**src/rtl/players_commands_conditioner.sv**
```systemverilog
// Player push-button conditioner: 2-flop sync, per-channel debounce FSM, registered levels/pulses.
// Define PLAYER_CMD_STUCK_DETECT_EN to add per-channel stuck-button detection.
module players_commands_conditioner #(
  parameter int DEBOUNCE_CLK_COUNT = 500000,
  parameter bit BTN_ACTIVE_LOW     = 1'b1,
  parameter int STUCK_CLK_COUNT    = 500000000
) (
  input  logic       clk,
  input  logic       reset,
  input  logic       btn_raw_red,
  input  logic       btn_raw_blue,
  input  logic       btn_raw_green,
  input  logic       btn_raw_yellow,
  output logic       players_commands_red,
  output logic       players_commands_blue,
  output logic       players_commands_green,
  output logic       players_commands_yellow,
  output logic [3:0] press_pulse,
  output logic       any_press,
  output logic [3:0] stuck
);

  typedef enum logic [2:0] {
    RELEASED,
    PRESS_WAIT,
    PRESSED,
    RELEASE_WAIT,
    STUCK
  } btn_state_e;

  localparam int CNT_W = $clog2(DEBOUNCE_CLK_COUNT + 1);
  localparam logic [CNT_W-1:0] CNT_LAST = CNT_W'(DEBOUNCE_CLK_COUNT - 1);
`ifdef PLAYER_CMD_STUCK_DETECT_EN
  localparam int HOLD_W = $clog2(STUCK_CLK_COUNT + 1);
  localparam logic [HOLD_W-1:0] HOLD_LAST = HOLD_W'(STUCK_CLK_COUNT - 1);
`endif

  logic [3:0] raw;
  logic [3:0] sync1_q, sync2_q;
  logic [3:0] pressed;
  logic [3:0] cmd_d, pulse_d;
  logic [3:0] cmd_q, pulse_q;
  logic       any_press_q;

  assign raw = {btn_raw_yellow, btn_raw_green, btn_raw_blue, btn_raw_red};

  // Synchronisers reset to the released pin level so no press appears out of reset.
  always_ff @(posedge clk or negedge reset) begin
    if (!reset) begin
      sync1_q <= {4{BTN_ACTIVE_LOW}};
      sync2_q <= {4{BTN_ACTIVE_LOW}};
    end else begin
      sync1_q <= raw;
      sync2_q <= sync1_q;
    end
  end

  assign pressed = sync2_q ^ {4{BTN_ACTIVE_LOW}};

`ifdef PLAYER_CMD_STUCK_DETECT_EN
  logic [3:0] stuck_d;
  logic [3:0] stuck_q;
`endif

  for (genvar g = 0; g < 4; g++) begin : g_chan
    btn_state_e       state_q, state_d;
    logic [CNT_W-1:0] cnt_q, cnt_d;
`ifdef PLAYER_CMD_STUCK_DETECT_EN
    logic [HOLD_W-1:0] hold_q, hold_d;
`endif

    always_ff @(posedge clk or negedge reset) begin
      if (!reset) begin
        state_q <= RELEASED;
        cnt_q   <= '0;
`ifdef PLAYER_CMD_STUCK_DETECT_EN
        hold_q  <= '0;
`endif
      end else begin
        state_q <= state_d;
        cnt_q   <= cnt_d;
`ifdef PLAYER_CMD_STUCK_DETECT_EN
        hold_q  <= hold_d;
`endif
      end
    end

    // The FSM exit at CNT_LAST keeps cnt from ever wrapping.
    always_comb begin
      state_d = state_q;
      cnt_d   = cnt_q;
`ifdef PLAYER_CMD_STUCK_DETECT_EN
      hold_d  = hold_q;
`endif
      case (state_q)
        RELEASED: begin
          if (pressed[g]) begin
            state_d = PRESS_WAIT;
            cnt_d   = '0;
          end
        end
        PRESS_WAIT: begin
          if (!pressed[g]) begin
            state_d = RELEASED;
          end else if (cnt_q == CNT_LAST) begin
            state_d = PRESSED;
`ifdef PLAYER_CMD_STUCK_DETECT_EN
            hold_d  = '0;
`endif
          end else begin
            cnt_d = cnt_q + 1'b1;
          end
        end
        PRESSED: begin
`ifdef PLAYER_CMD_STUCK_DETECT_EN
          hold_d = hold_q + 1'b1;
          if (hold_q == HOLD_LAST) begin
            state_d = STUCK;
            cnt_d   = '0;
          end else
`endif
          if (!pressed[g]) begin
            state_d = RELEASE_WAIT;
            cnt_d   = '0;
          end
        end
        RELEASE_WAIT: begin
`ifdef PLAYER_CMD_STUCK_DETECT_EN
          hold_d = hold_q + 1'b1;
          if (hold_q == HOLD_LAST) begin
            state_d = STUCK;
            cnt_d   = '0;
          end else
`endif
          if (pressed[g]) begin
            state_d = PRESSED;
`ifdef PLAYER_CMD_STUCK_DETECT_EN
            hold_d  = '0;
`endif
          end else if (cnt_q == CNT_LAST) begin
            state_d = RELEASED;
          end else begin
            cnt_d = cnt_q + 1'b1;
          end
        end
`ifdef PLAYER_CMD_STUCK_DETECT_EN
        // Leaving STUCK needs an unbroken run of released samples.
        STUCK: begin
          if (pressed[g]) begin
            cnt_d = '0;
          end else if (cnt_q == CNT_LAST) begin
            state_d = RELEASED;
          end else begin
            cnt_d = cnt_q + 1'b1;
          end
        end
`endif
        default: begin
          state_d = RELEASED;
          cnt_d   = '0;
        end
      endcase
    end

    always_comb begin
      cmd_d[g]   = (state_d == PRESSED) || (state_d == RELEASE_WAIT);
      pulse_d[g] = (state_q == PRESS_WAIT) && (state_d == PRESSED);
`ifdef PLAYER_CMD_STUCK_DETECT_EN
      stuck_d[g] = (state_d == STUCK);
`endif
    end
  end

  always_ff @(posedge clk or negedge reset) begin
    if (!reset) begin
      cmd_q       <= '0;
      pulse_q     <= '0;
      any_press_q <= 1'b0;
`ifdef PLAYER_CMD_STUCK_DETECT_EN
      stuck_q     <= '0;
`endif
    end else begin
      cmd_q       <= cmd_d;
      pulse_q     <= pulse_d;
      any_press_q <= |pulse_d;
`ifdef PLAYER_CMD_STUCK_DETECT_EN
      stuck_q     <= stuck_d;
`endif
    end
  end

  assign players_commands_red    = cmd_q[0];
  assign players_commands_blue   = cmd_q[1];
  assign players_commands_green  = cmd_q[2];
  assign players_commands_yellow = cmd_q[3];
  assign press_pulse             = pulse_q;
  assign any_press               = any_press_q;
`ifdef PLAYER_CMD_STUCK_DETECT_EN
  assign stuck = stuck_q;
`else
  assign stuck = 4'b0000;
`endif

endmodule
```
**config.mk**
```make
export PLATFORM = ihp-sg13g2
export DESIGN_NAME = players_commands_conditioner
export DESIGN_NICKNAME = d
export VERILOG_FILES = /design/src/rtl/players_commands_conditioner.sv
export SDC_FILE = /design/constraint.sdc
export NUM_CORES = 1
export LEC_CHECK = 0
export BUFFER_PORTS_ARGS = -buffer_cell sg13g2_buf_2
export CAP_MARGIN = 10
export CORE_ASPECT_RATIO = 0.75
export CORE_MARGIN = 35
export CORE_UTILIZATION = 30
export CTS_BUF_LIST = sg13g2_buf_16
export DETAILED_ROUTE_END_ITERATION = 10
export HOLD_SLACK_MARGIN = 0.12
export PLACE_DENSITY = 0.45
export REMOVE_ABC_BUFFERS = 1
export SETUP_SLACK_MARGIN = 0.5
export SLEW_MARGIN = 20
export SYNTH_ARGS = -nofsm -noshare
export SYNTH_HDL_FRONTEND = slang
export SYNTH_SLANG_ARGS = --single-unit
```
**constraint.sdc**
```tcl
create_clock -name clk -period 1.6 [get_ports clk]
set_input_delay 0.08 -clock clk [delete_from_list [all_inputs] [get_ports clk]]
set_output_delay 0.08 -clock clk [all_outputs]
set_load 0.01 [all_outputs]
```
=== After elaboration in Yosys (flattened, before gate mapping) ===
Cells that the tools add are included.

* ROM bits: 0
* Latch bits: 0
* Flip-flop bits (word level): 105
* Output and inout port bits: 13
* Logic and storage cells: 127
* Memories kept: 0
* RAM bits: 0

* Reductions and logical operators: 17
* Bitwise operators: 1
* Multiplexer cells: 52
* Add/sub/neg operators: 4
* Multipliers: 0
* Div/mod/pow operators: 0
* Equal/unequal tests: 40
* Shift operators: 0
* Order comparisons: 0

{| class="wikitable"
|+ Operators with widths
! kind !! number
|-
| two-way mux 19 bit || 20
|-
| one-hot mux 19 bit (4 select lines) || 4
|-
| adder 19 x 1 -> 19 bit, second input constant || 4
|-
| equality test 19 bit, second input constant || 4
|-
| two-way mux 3 bit || 24
|-
| equality test 3 x 2 -> 1 bit, second input constant || 16
|-
| one-hot mux 3 bit (4 select lines) || 4
|-
| inequality test 2 bit, second input constant || 16
|-
| AND reduction 4 bit || 4
|-
| equality test 3 x 1 -> 1 bit, second input constant || 4
|-
| zero test 3 bit || 4
|-
| logical AND 1 bit || 4
|-
| logical OR 1 bit || 4
|-
| NOT 4 bit || 1
|-
| OR reduction 4 bit || 1
|}

=== Depth between registers and ports, before layout ===
Gate-level depths: netlist (run 1).

* Depth in word-level cells: 7
* Gate-level depth with buffers: 8
* Depth with buffers taken out: 5

=== Least setup slack after synthesis (run 1) ===
OpenSTA, ideal clock, no wires.

* Path type: reg-to-reg
* Start: register g_chan[3].cnt_q[7]
* End: register g_chan[3].cnt_q[13]
* Stages on the path, launching flop included: 7
* Data arrival time: 1054 ps
* Library setup time: 119 ps
* Period minus slack after synthesis: 1173 ps
* Slack: 427 ps
* Cell sequence: dfrbpq_1 nand4_1 or3_1 buf_2 nor3_1 mux2_1 a21o_1

* Word-level cells in the longest chain between the ends: 4
* Elaborated cells between the ends (all ways): 6
* Classes of those cells: add/sub: 1; eq/ne: 1; mux: 4

{| class="wikitable"
|+ RTL lines
! item !! RTL line !! RTL
|-
| start, declared || 67 || <nowiki>logic [CNT_W-1:0] cnt_q, cnt_d;</nowiki>
|-
| start signal, assigned || 81 || <nowiki>cnt_q <= cnt_d;</nowiki>
|-
| adder 19 x 1 -> 19 bit or equality test 19 bit (tied branches) || n/a ||
|-
| two-way mux 19 bit (*) || 105, 140 ||
|-
| two-way mux 19 bit (on tied branches) || 135, 103 ||
|-
| one-hot mux 19 bit (4 select lines) (*) || 95 || <nowiki>case (state_q)</nowiki>
|}

Mark *: on every way between the ends. The rest lies on a longest branch, timed or not. The select of a mux whose other input is x is not followed.
A chain may end at the register's enable or synchronous reset.

=== Final worst setup path (run 1) ===
* Start: register g_chan[3].cnt_q[8]
* End: register any_press_q, in the netlist any_press

* Word-level cells in the longest chain between the ends: 7
* Elaborated cells between the ends (all ways): 9
* Classes of those cells: eq/ne: 2; mux: 5; reduce/logical: 2

{| class="wikitable"
|+ RTL lines
! item !! RTL line !! RTL
|-
| equality test 19 bit (*) || 105, 140 ||
|-
| two-way mux 3 bit (on tied branches) || 140, 105 ||
|-
| two-way mux 3 bit (on tied branches) || 135, 103 ||
|-
| one-hot mux 3 bit (4 select lines) (*) || 95 ||
|-
| equality test 3 x 2 -> 1 bit (*) || 167 || <nowiki>pulse_d[g] = (state_q == PRESS_WAIT) && (state_d == PRESSED);</nowiki>
|-
| logical AND 1 bit (*) || 167 ||
|-
| via pulse_d[3] || 41 || <nowiki>logic [3:0] cmd_d, pulse_d;</nowiki>
|-
| OR reduction 4 bit (*) || 185 || <nowiki>any_press_q <= |pulse_d;</nowiki>
|-
| end signal, assigned || 185 ||
|-
| end, declared || 43 || <nowiki>logic any_press_q;</nowiki>
|}

Mark *: on every way through the listed nets, which the timed path passes. The rest lies on a longest branch.

==> results.toml, run 1 <==
[place]
place_area_um2 = 9640
portBuffers = 14
finalWeightedCongestion = 0.464
hpwl_mm = 12.3
numPlacedInstances = 605

[clocking]
cts.sinks = 97
cts.clk_slew.worst_paths_ns = 0.03
cts_buffer_depth = 2
cts_root_buffer = "buf_16"
cts_tree = "done"
clock_latency_ns = 0.22
htreeDepth = 4
numCtsBuffers = 17

[sta]
whs_ns = 0.191
finClkSkew_ns = 0.00534
drv_fanout = 1
setup_violations = 0
tns_ns = 0
post-route-min-period_ns = 1.29
worstMarginPinSlew_ns = 0.255
rsz0062_at_grt = "true"
fin_crit_sh_pct = 80.9
relSlewSlack_pct = 89.8
slew_violations = 0
hold_viol_final = 0
max_freq_ghz = 0.773

[power_and_ir_drop]
total_power_mw = 6.05
combPwrFrac_pct = 4.5
power.leakage_nw = 1260
powerDensity_nw_per_um2 = 507
cellInternalPower_mw = 5.07
switching_share_pct = 16.3
p_seq_share_pct = 56.8
power_frac_clock_pct = 38.6
ir_worst_vdd_v = 0.00613
p_switching_uw = 985

[layout]
fin_nets = 723
area_growth_pct = 24.6
multi_input_area_um2 = 4450
fin_cells = 730
regArea_um2 = 4800
fin_area_um2 = 11900
layout-drive-gt1-share_pct = 24.2
antennaDiodeCount = 0
fillers = 1959

[synthesis]
ys_ff_latch = 97
yosysWarnings = 1
yosys.area_share.simple_pct = 28.0
synth_compound_area_share_pct = 7.83
netlist_instances = 580
synth_cell_types = 33
synth_comb_area_leader = "simple AND/OR/NAND/NOR gates"
netlist_area_um2 = 9570
synthMuxAreaShare_pct = 2.27
avgSynthCellArea_um2 = 16.5
synth-xor-area-share_pct = 5.00
seq_area_frac_synth_pct = 49.6

[route]
num_vias = 4552
wl_metal3_mm = 8.70
wl_metal4_um = 236
drtIter0Drc = 195
post-route-drc-count = 0
drt-pass1-iter-count = 4
wl_per_cell_um = 24.9
drt-metal2-wl_mm = 9.21
wirelength_mm = 18.2
avgViaCountPerCell = 6.24
final_antenna_net_count = 0

[floorplan]
pin_count = 19
die_y_um = 225
dieArea_um2 = 62100
nWellTaps = 0
rows = 40
initial_core_util_pct = 30.7
core_um2 = 31100
die_width_um = 276

[grt]
grt_overflow_total = 0
grt_max_degree = 17
grt_pass1_wl_mm = 29.2
grt_usage_pct = 3.88
antenna_found_initial = 0
grt_pass1_vias = 4794

[status]
status = "finished, violations left"
violations = "fanout limit"

[critical_path]
start_kind = "flip-flop"
worstSetupPathType = "flip-flop to flip-flop"
cp.required_ns = 1.70
arrival_ns = 1.40
path_max_fanout = 6
end_kind = "flip-flop"

[worst_hold_path]
hp-class = "flip-flop to flip-flop"

[flow_run]
cap_violations = 0
area by class of cell:
cell class,instances,share of cell area (%)
Sequential cell,97,40.3
Tie cell,4,0.243
Clock buffer,17,6.46
Timing Repair Buffer,157,13.0
Clock inverter,15,0.685
Inverter,44,2.01
Multi-Input combinational cell,396,37.3
kinds of logic (layout without fill, tap and decap cells):
family / count (synthesis) / after routing
AO/OA/AOI/OAI: 80 / 80
XOR/XNOR: 33 / 33
buffers and inverters: 86 / 233
flip-flops: 97 / 97
multiplexers: 12 / 12
other: 1 / 4
AND/OR/NAND/NOR: 271 / 271
critical path, stage by stage (launching register included):
cell	delay, ns
dfrbpq_1	0.24
nand2_1	0.13
nor4_1	0.21
nand4_1	0.18
buf_1	0.12
nor3_2	0.10
buf_2	0.12
or4_1	0.08
cell usage after synthesis:
master | n | area, um^2
dfrbpq_1 | 97 | 4750
o21ai_1 | 52 | 472
nor2_1 | 47 | 341
inv_1 | 44 | 240
nand3_1 | 34 | 308
nand4_1 | 34 | 370
nand2_1 | 32 | 232
nor3_1 | 32 | 290
a21oi_1 | 21 | 191
nor4_1 | 20 | 218
xnor2_1 | 18 | 261
buf_1 | 17 | 123
buf_2 | 15 | 136
xor2_1 | 15 | 218
and3_1 | 12 | 152
mux2_1 | 12 | 218
and4_1 | 10 | 145
and2_1 | 8 | 72.6
nand2b_1 | 8 | 72.6
or4_1 | 7 | 102
a21o_1 | 6 | 76.2
buf_4 | 5 | 72.6
buf_8 | 5 | 118
nand3b_1 | 5 | 63.5
nor3_2 | 5 | 81.6
nor4_2 | 4 | 87.1
or3_1 | 4 | 50.8
nor2_2 | 3 | 32.7
nor2b_1 | 3 | 27.2
or2_1 | 2 | 18.1
a22oi_1 | 1 | 10.8
and3_2 | 1 | 12.7
tielo | 1 | 7.26
layer usage:
layer | vias to the layer above | global-route usage [%] | part of all wire (%)
Metal5 | - | 0 | 0
Metal4 | 0 | 0.0136 | 1.3
Metal3 | 53 | 6.90 | 48
Metal2 | 2110 | 8.79 | 51
Metal1 | 2389 | - | -
sequential cells by signal, indices dropped and copies added (netlist names):
signal,count
sync2_q,4
press_pulse,4
g_chan.state_q,8
sync1_q,4
g_chan.cnt_q,76
any_press,1
layout by cell type, fill, tap and decap left out, types with 6 or more instances in the layout:
cell type and count:
buf_2 40, buf_8 16, nor3_2 19, o21ai_1 52, nor4_2 16, buf_16 17
nor2_1 32, mux2_1 12, and3_1 9, nor2_2 18, nand4_1 34, nand2b_1 8
xor2_1 15, nor3_1 18, buf_1 91, inv_1 59, a21oi_1 19, nand2_1 29
xnor2_1 18, or4_1 7, dfrbpq_1 69, nor4_1 8, and2_1 6, dfrbpq_2 28
nand3_1 34
metrics by stage:
step | worst slack, ns | utilization, %
floorplan | 0.151 | -
global placement | 0.237 | 30.9
detailed placement | 0.164 | 30.9
CTS | 0.377 | 36.9
global route | 0.196 | 38.3
finish | 0.306 | 38.3
power by group through the flow:
stage,clock [mW],sequential (mW),combinational [mW]
floorplan,0,3.46,0.114
global placement,0,3.47,0.197
detailed placement,0,3.47,0.199
CTS,2.39,3.44,0.252
global route,2.47,3.45,0.308
finish,2.34,3.44,0.275
path summary, 6_finish.rpt:
| path | slack [ns] | to | start | cells after the start |
|---|---|---|---|---|
| worst max-delay path | 0.31 | any_press$_DFF_PN0_ | g_chan[3].cnt_q[8]$_DFFE_PN0P_ | 7 |
| worst min-delay path | 0.19 | sync2_q[1]$_DFF_PN1_ | sync1_q[1]$_DFF_PN1_ | 0 |
| worst max register to register | 0.31 | any_press$_DFF_PN0_ | g_chan[3].cnt_q[8]$_DFFE_PN0P_ | 7 |
| worst min register to register | 0.19 | sync2_q[1]$_DFF_PN1_ | sync1_q[1]$_DFF_PN1_ | 0 |
| max in group asynchronous | 0.59 | g_chan[2].cnt_q[8]$_DFFE_PN0P_ | reset | 4 |
| min in group asynchronous | 0.46 | g_chan[3].cnt_q[7]$_DFFE_PN0P_ | reset | 2 |
timing repair:
| action | in CTS | in global routing |
|---|---|---|
| gates cloned | 0 | 0 |
| hold buffers | 5 | 0 |
| gates resized for setup | 95 | 46 |
| setup buffers | 63 | 25 |
| pin swaps | 49 | 46 |
| setup endpoints to repair | 89 | 86 |
| endpoints found under the hold margin | 5 | 0 |
Note: power is estimated with default switching activity, not from simulation.
==> inputs of run 2 (changes only) <==
- PLACE_DENSITY: 0.45 -> 0.47
- clock period: 1.6 -> 1.06 ns (I/O delays scaled with it)
==> results.toml, run 2 (synthesis gave the netlist of run 1 again) <==
[status]
status = "finished, violations left"
violations = "fanout limit, setup timing"

[clocking]
clock_latency_ns = 0.22
numCtsBuffers = 17
cts_root_buffer = "buf_16"
cts.sinks = 97
cts.clk_slew.worst_paths_ns = 0.03
cts_buffer_depth = 2
htreeDepth = 4
cts_tree = "done"

[floorplan]
pin_count = 19
die_y_um = 225
die_width_um = 276
rows = 40
core_um2 = 31100
nWellTaps = 0
dieArea_um2 = 62100
initial_core_util_pct = 30.7

[power_and_ir_drop]
power_frac_clock_pct = 38.4
switching_share_pct = 16.2
cellInternalPower_mw = 7.67
ir_worst_vdd_v = 0.0100
p_seq_share_pct = 56.4
power.leakage_nw = 1220
powerDensity_nw_per_um2 = 709
p_switching_mw = 1.49
total_power_mw = 9.16
combPwrFrac_pct = 5.3

[layout]
reg_top3 = "g_chan.cnt_q: 76 flops, g_chan.state_q: 8 flops"
fin_area_um2 = 12900
final_core_util_pct = 41.5
fillers = 1905
antennaDiodeCount = 0
fin_nets = 803
multi_input_area_um2 = 4520
layout-drive-gt1-share_pct = 24.8
largest_register_ffs = 76
largest-register = "g_chan.cnt_q"
final_common_cell = "buf_1"
fin_cells = 810
area_growth_pct = 34.8
final_cell_mix = "buf_1 (148), dfrbpq_1 (80), inv_1 (59), o21ai_1 (52), buf_2 (42)"
regArea_um2 = 4780

[route]
avgViaCountPerCell = 6.05
post-route-drc-count = 0
final_antenna_net_count = 0
wl_per_cell_um = 23.8
drt-pass1-iter-count = 4
wirelength_mm = 19.3
num_vias = 4899
drtIter0Drc = 225

[sta]
post-route-min-period_ns = 1.25
slew_violations = 0
hold_viol_final = 0
worstMarginPinSlew_ns = 0.301
rsz0062_at_grt = "true"
max_freq_ghz = 0.800
finClkSkew_ns = 0.00734
fin_crit_sh_pct = 118
setup_ws_ns = -0.189
whs_ns = 0.191
setup_violations = 75
relSlewSlack_pct = 88.0
drv_fanout = 1

[grt]
grt_max_degree = 17
grt_usage_pct = 4.13
grt_pass1_vias = 5026
grt_overflow_total = 0
antenna_found_initial = 0
grt_pass1_wl_mm = 30.9

[place]
hpwl_mm = 13.7
numPlacedInstances = 741
place_area_um2 = 10800
finalWeightedCongestion = 0.464
portBuffers = 14

[critical_path]
arrival_ns = 1.35
worstSetupPathType = "flip-flop to flip-flop"
path_max_fanout = 4
end_kind = "flip-flop"
start_kind = "flip-flop"
cp.required_ns = 1.16

[worst_hold_path]
hp-class = "flip-flop to flip-flop"

[flow_run]
cap_violations = 0
-- run 2: cell types whose count changed in the layout (fill, tap and decap cells not counted), moves of 6 or more --
cell,previous run,this run
buf_4,5,11
dfrbpq_2,28,17
nor2_1,32,25
buf_1,91,148
nor2_2,18,25
dfrbpq_1,69,80
a21oi_1,19,11
buf_8,16,27
a21oi_2,2,10
-- run 2: layer usage --
metal   up-vias  global-route usage, %  wire length (um)
Metal1     2555                      -                 -
Metal3       81                   6.71              8390
Metal2     2263                   10.1             10600
Metal4        0                0.00679               294
Metal5        -                      0                 0
-- run 2: worst paths after layout --
| kind | from | endpoint | slack (ns) | cells after the start |
|---|---|---|---|---|
| worst max-delay path | g_chan[3].cnt_q[1]$_DFFE_PN0P_ | g_chan[3].cnt_q[15]$_DFFE_PN0P_ | -0.19 | 8 |
| worst min-delay path | sync1_q[2]$_DFF_PN1_ | sync2_q[2]$_DFF_PN1_ | 0.19 | 0 |
| worst max register to register | g_chan[3].cnt_q[1]$_DFFE_PN0P_ | g_chan[3].cnt_q[15]$_DFFE_PN0P_ | -0.19 | 8 |
| worst min register to register | sync1_q[2]$_DFF_PN1_ | sync2_q[2]$_DFF_PN1_ | 0.19 | 0 |
| max in group asynchronous | reset | g_chan[1].cnt_q[7]$_DFFE_PN0P_ | 0.55 | 2 |
| min in group asynchronous | reset | press_pulse[2]$_DFF_PN0_ | 0.20 | 2 |
-- run 2: power by group through the flow --
stage                     Clock [mW]  Sequential [mW]  Combinational, mW
after floorplan                    0             5.22              0.171
after detailed placement           0             5.19              0.437
final                           3.52             5.16              0.481
after global routing            3.73             5.17              0.537
after CTS                       3.59             5.15              0.473
after global placement             0             5.19              0.425
-- run 2: worst max-delay path, cell delays in order (launching register included) --
cell and delay, ns:
dfrbpq_1 0.18, nand4_1 0.12, buf_4 0.11, buf_1 0.10, buf_1 0.08, or4_1 0.22, o21ai_1 0.11, and3_1 0.14
o21ai_1 0.06
-- run 2: repair_timing --
| item | CTS | global route |
|---|---|---|
| setup endpoints to repair | 98 | 100 |
| setup buffers | 22 | 9 |
| resized for setup | 115 | 36 |
| hold buffers | 6 | 0 |
| pin swaps | 77 | 37 |
| endpoints found under the hold margin | 5 | 0 |
-- run 2: area by class of cell --
type	instances	area share (%)
clock inverter	15	0.633
inverter	44	1.86
timing repair buffer	237	19.2
multi-input combinational	396	35.0
clock buffer	17	5.97
tie	4	0.225
sequential	97	37.1
-- run 2: stage by stage --
stage / worst slack, ns / setup TNS (ns)
detailed placement: -0.183 / -5.38
floorplan: -0.389 / -11.01
CTS: -0.127 / -3.83
finish: -0.189 / -5.49
global route: -0.292 / -10.97
global placement: -0.181 / -4.52
==> inputs of run 3 (changes only) <==
- REMOVE_ABC_BUFFERS: 1 -> not set
==> results.toml, run 3 (synthesis gave the netlist of run 1 again) <==
[status]
status = "finished, violations left"
violations = "fanout limit, setup timing"

[place]
finalWeightedCongestion = 0.460
hpwl_mm = 13.8
numPlacedInstances = 745
portBuffers = 14

[route]
wirelength_mm = 18.6
drtIter0Drc = 158
avgViaCountPerCell = 5.77
wl_per_cell_um = 22.7
post-route-drc-count = 0
num_vias = 4723
drt-pass1-iter-count = 4
final_antenna_net_count = 0

[floorplan]
die_y_um = 225
nWellTaps = 0
initial_core_util_pct = 30.7
pin_count = 19
die_width_um = 276
core_um2 = 31100
rows = 40
dieArea_um2 = 62100

[power_and_ir_drop]
combPwrFrac_pct = 5.2
power.leakage_nw = 1220
ir_worst_vdd_v = 0.0140
p_seq_share_pct = 56.4
switching_share_pct = 16.2
powerDensity_nw_per_um2 = 708
cellInternalPower_mw = 7.67
power_frac_clock_pct = 38.4
p_switching_mw = 1.48
total_power_mw = 9.15

[sta]
setup_ws_ns = -0.143
finClkSkew_ns = 0.00817
post-route-min-period_ns = 1.20
setup_violations = 75
worstMarginPinSlew_ns = 0.233
slew_violations = 0
drv_fanout = 1
hold_viol_final = 0
relSlewSlack_pct = 90.7
rsz0062_at_grt = "true"
max_freq_ghz = 0.831
fin_crit_sh_pct = 113
tns_ns = -4.26

[critical_path]
start_kind = "flip-flop"
worstSetupPathType = "flip-flop to flip-flop"
cp.required_ns = 1.16
path_max_fanout = 6
arrival_ns = 1.30
end_kind = "flip-flop"
slowest_delay_ns = 0.30
crit_path_cell_trace = "nand2_1 -> nor4_1 -> and4_2 -> buf_8 -> nor4_2 -> mux2_1"
slowest_stage = "and4_2"

[grt]
grt_pass1_wl_mm = 29.8
grt_usage_pct = 4.00
grt_max_degree = 17
grt_pass1_vias = 5009
antenna_found_initial = 0
grt_overflow_total = 0

[layout]
fin_nets = 812
final_common_cell = "buf_1"
antennaDiodeCount = 0
largest-register = "g_chan.cnt_q"
final_cell_mix = "buf_1 (157), dfrbpq_1 (68), inv_1 (58), o21ai_1 (52), buf_2 (48)"
largest_register_ffs = 76
reg_top3 = "g_chan.cnt_q: 76 flops, g_chan.state_q: 8 flops"
layout-drive-gt1-share_pct = 26.5
area_growth_pct = 35.0
fin_cells = 819

[clocking]
cts.sinks = 97
cts_buffer_depth = 2
numCtsBuffers = 17
cts_tree = "done"
clock_latency_ns = 0.22
cts_root_buffer = "buf_16"
cts.clk_slew.worst_paths_ns = 0.03
htreeDepth = 4

[worst_hold_path]
hp-class = "input port to asynchronous set/reset pin"

[flow_run]
cap_violations = 0
-- run 3: cell types whose count changed in the layout (fill, tap and decap cells not counted), moves of 4 or more --
cell and change:
dfrbpq_2 +12, buf_4 -5, buf_8 +4, buf_1 +9
buf_2 +6, dfrbpq_1 -12
-- run 3: stage by stage --
| step | hold WS [ns] | cell area, um^2 | setup WS [ns] | utilization [%] |
|---|---|---|---|---|
| floorplan | 0.104 | 9950 | -0.0657 | - |
| global placement | 0.164 | 11100 | -0.125 | 35.5 |
| detailed placement | 0.165 | 11100 | -0.156 | 35.6 |
| CTS | 0.138 | 12600 | -0.108 | 40.6 |
| global route | 0.133 | 12900 | -0.221 | 41.5 |
| finish | 0.148 | 12900 | -0.143 | 41.5 |
-- run 3: per-layer routing --
metal / track usage [%] / vias up / wire, um
Metal2: 9.60 / 2092 / 10100
Metal5: 0 / - / 0
Metal1: - / 2572 / -
Metal3: 6.68 / 59 / 8240
Metal4: 0 / 0 / 236
-- run 3: worst paths after layout --
path,startpoint,end,slack (ns),depth (start not counted)
setup / recovery,g_chan[3].cnt_q[8]$_DFFE_PN0P_,g_chan[3].cnt_q[10]$_DFFE_PN0P_,-0.14,6
hold / removal,reset,g_chan[2].cnt_q[9]$_DFFE_PN0P_,0.15,2
setup reg to reg,g_chan[3].cnt_q[8]$_DFFE_PN0P_,g_chan[3].cnt_q[10]$_DFFE_PN0P_,-0.14,6
hold reg to reg,sync1_q[2]$_DFF_PN1_,sync2_q[2]$_DFF_PN1_,0.19,0
max in group asynchronous,reset,g_chan[1].cnt_q[1]$_DFFE_PN0P_,0.57,4
min in group clk,sync1_q[2]$_DFF_PN1_,sync2_q[2]$_DFF_PN1_,0.19,0
-- run 3: timing repair --
item	in CTS	in global routing
endpoints found under the setup margin	104	98
pin swaps	83	49
endpoints found under the hold margin	4	0
gates resized for setup	81	28
setup buffers	25	13
hold buffers	4	0
gates cloned	0	0
-- run 3: power by group through the flow --
stage	Combinational, mW	Clock, mW	Sequential (mW)
6_report	0.477	3.52	5.16
5_1_grt	0.535	3.72	5.17
4_1_cts	0.476	3.58	5.16
3_5_place_dp	0.445	0	5.20
3_3_place_gp	0.434	0	5.20
2_1_floorplan	0.216	0	5.23
-- run 3: final cells by class --
class / count / area [um^2]
repair buffers: 246 / 2460
clock buffers: 17 / 771
multi-input cells: 396 / 4540
clock inverters: 15 / 81.6
inverters: 44 / 241
flip-flops and latches: 97 / 4800
fillers: 1927 / 18200
tie cells: 4 / 29.0
-- run 3: critical path: cells and delay by family (launching register included) --
kind,cells,cell delay (ns)
and+or+nand+nor,4,0.63
DFF,1,0.21
buffers and inverters,1,0.11
muxes,1,0.12
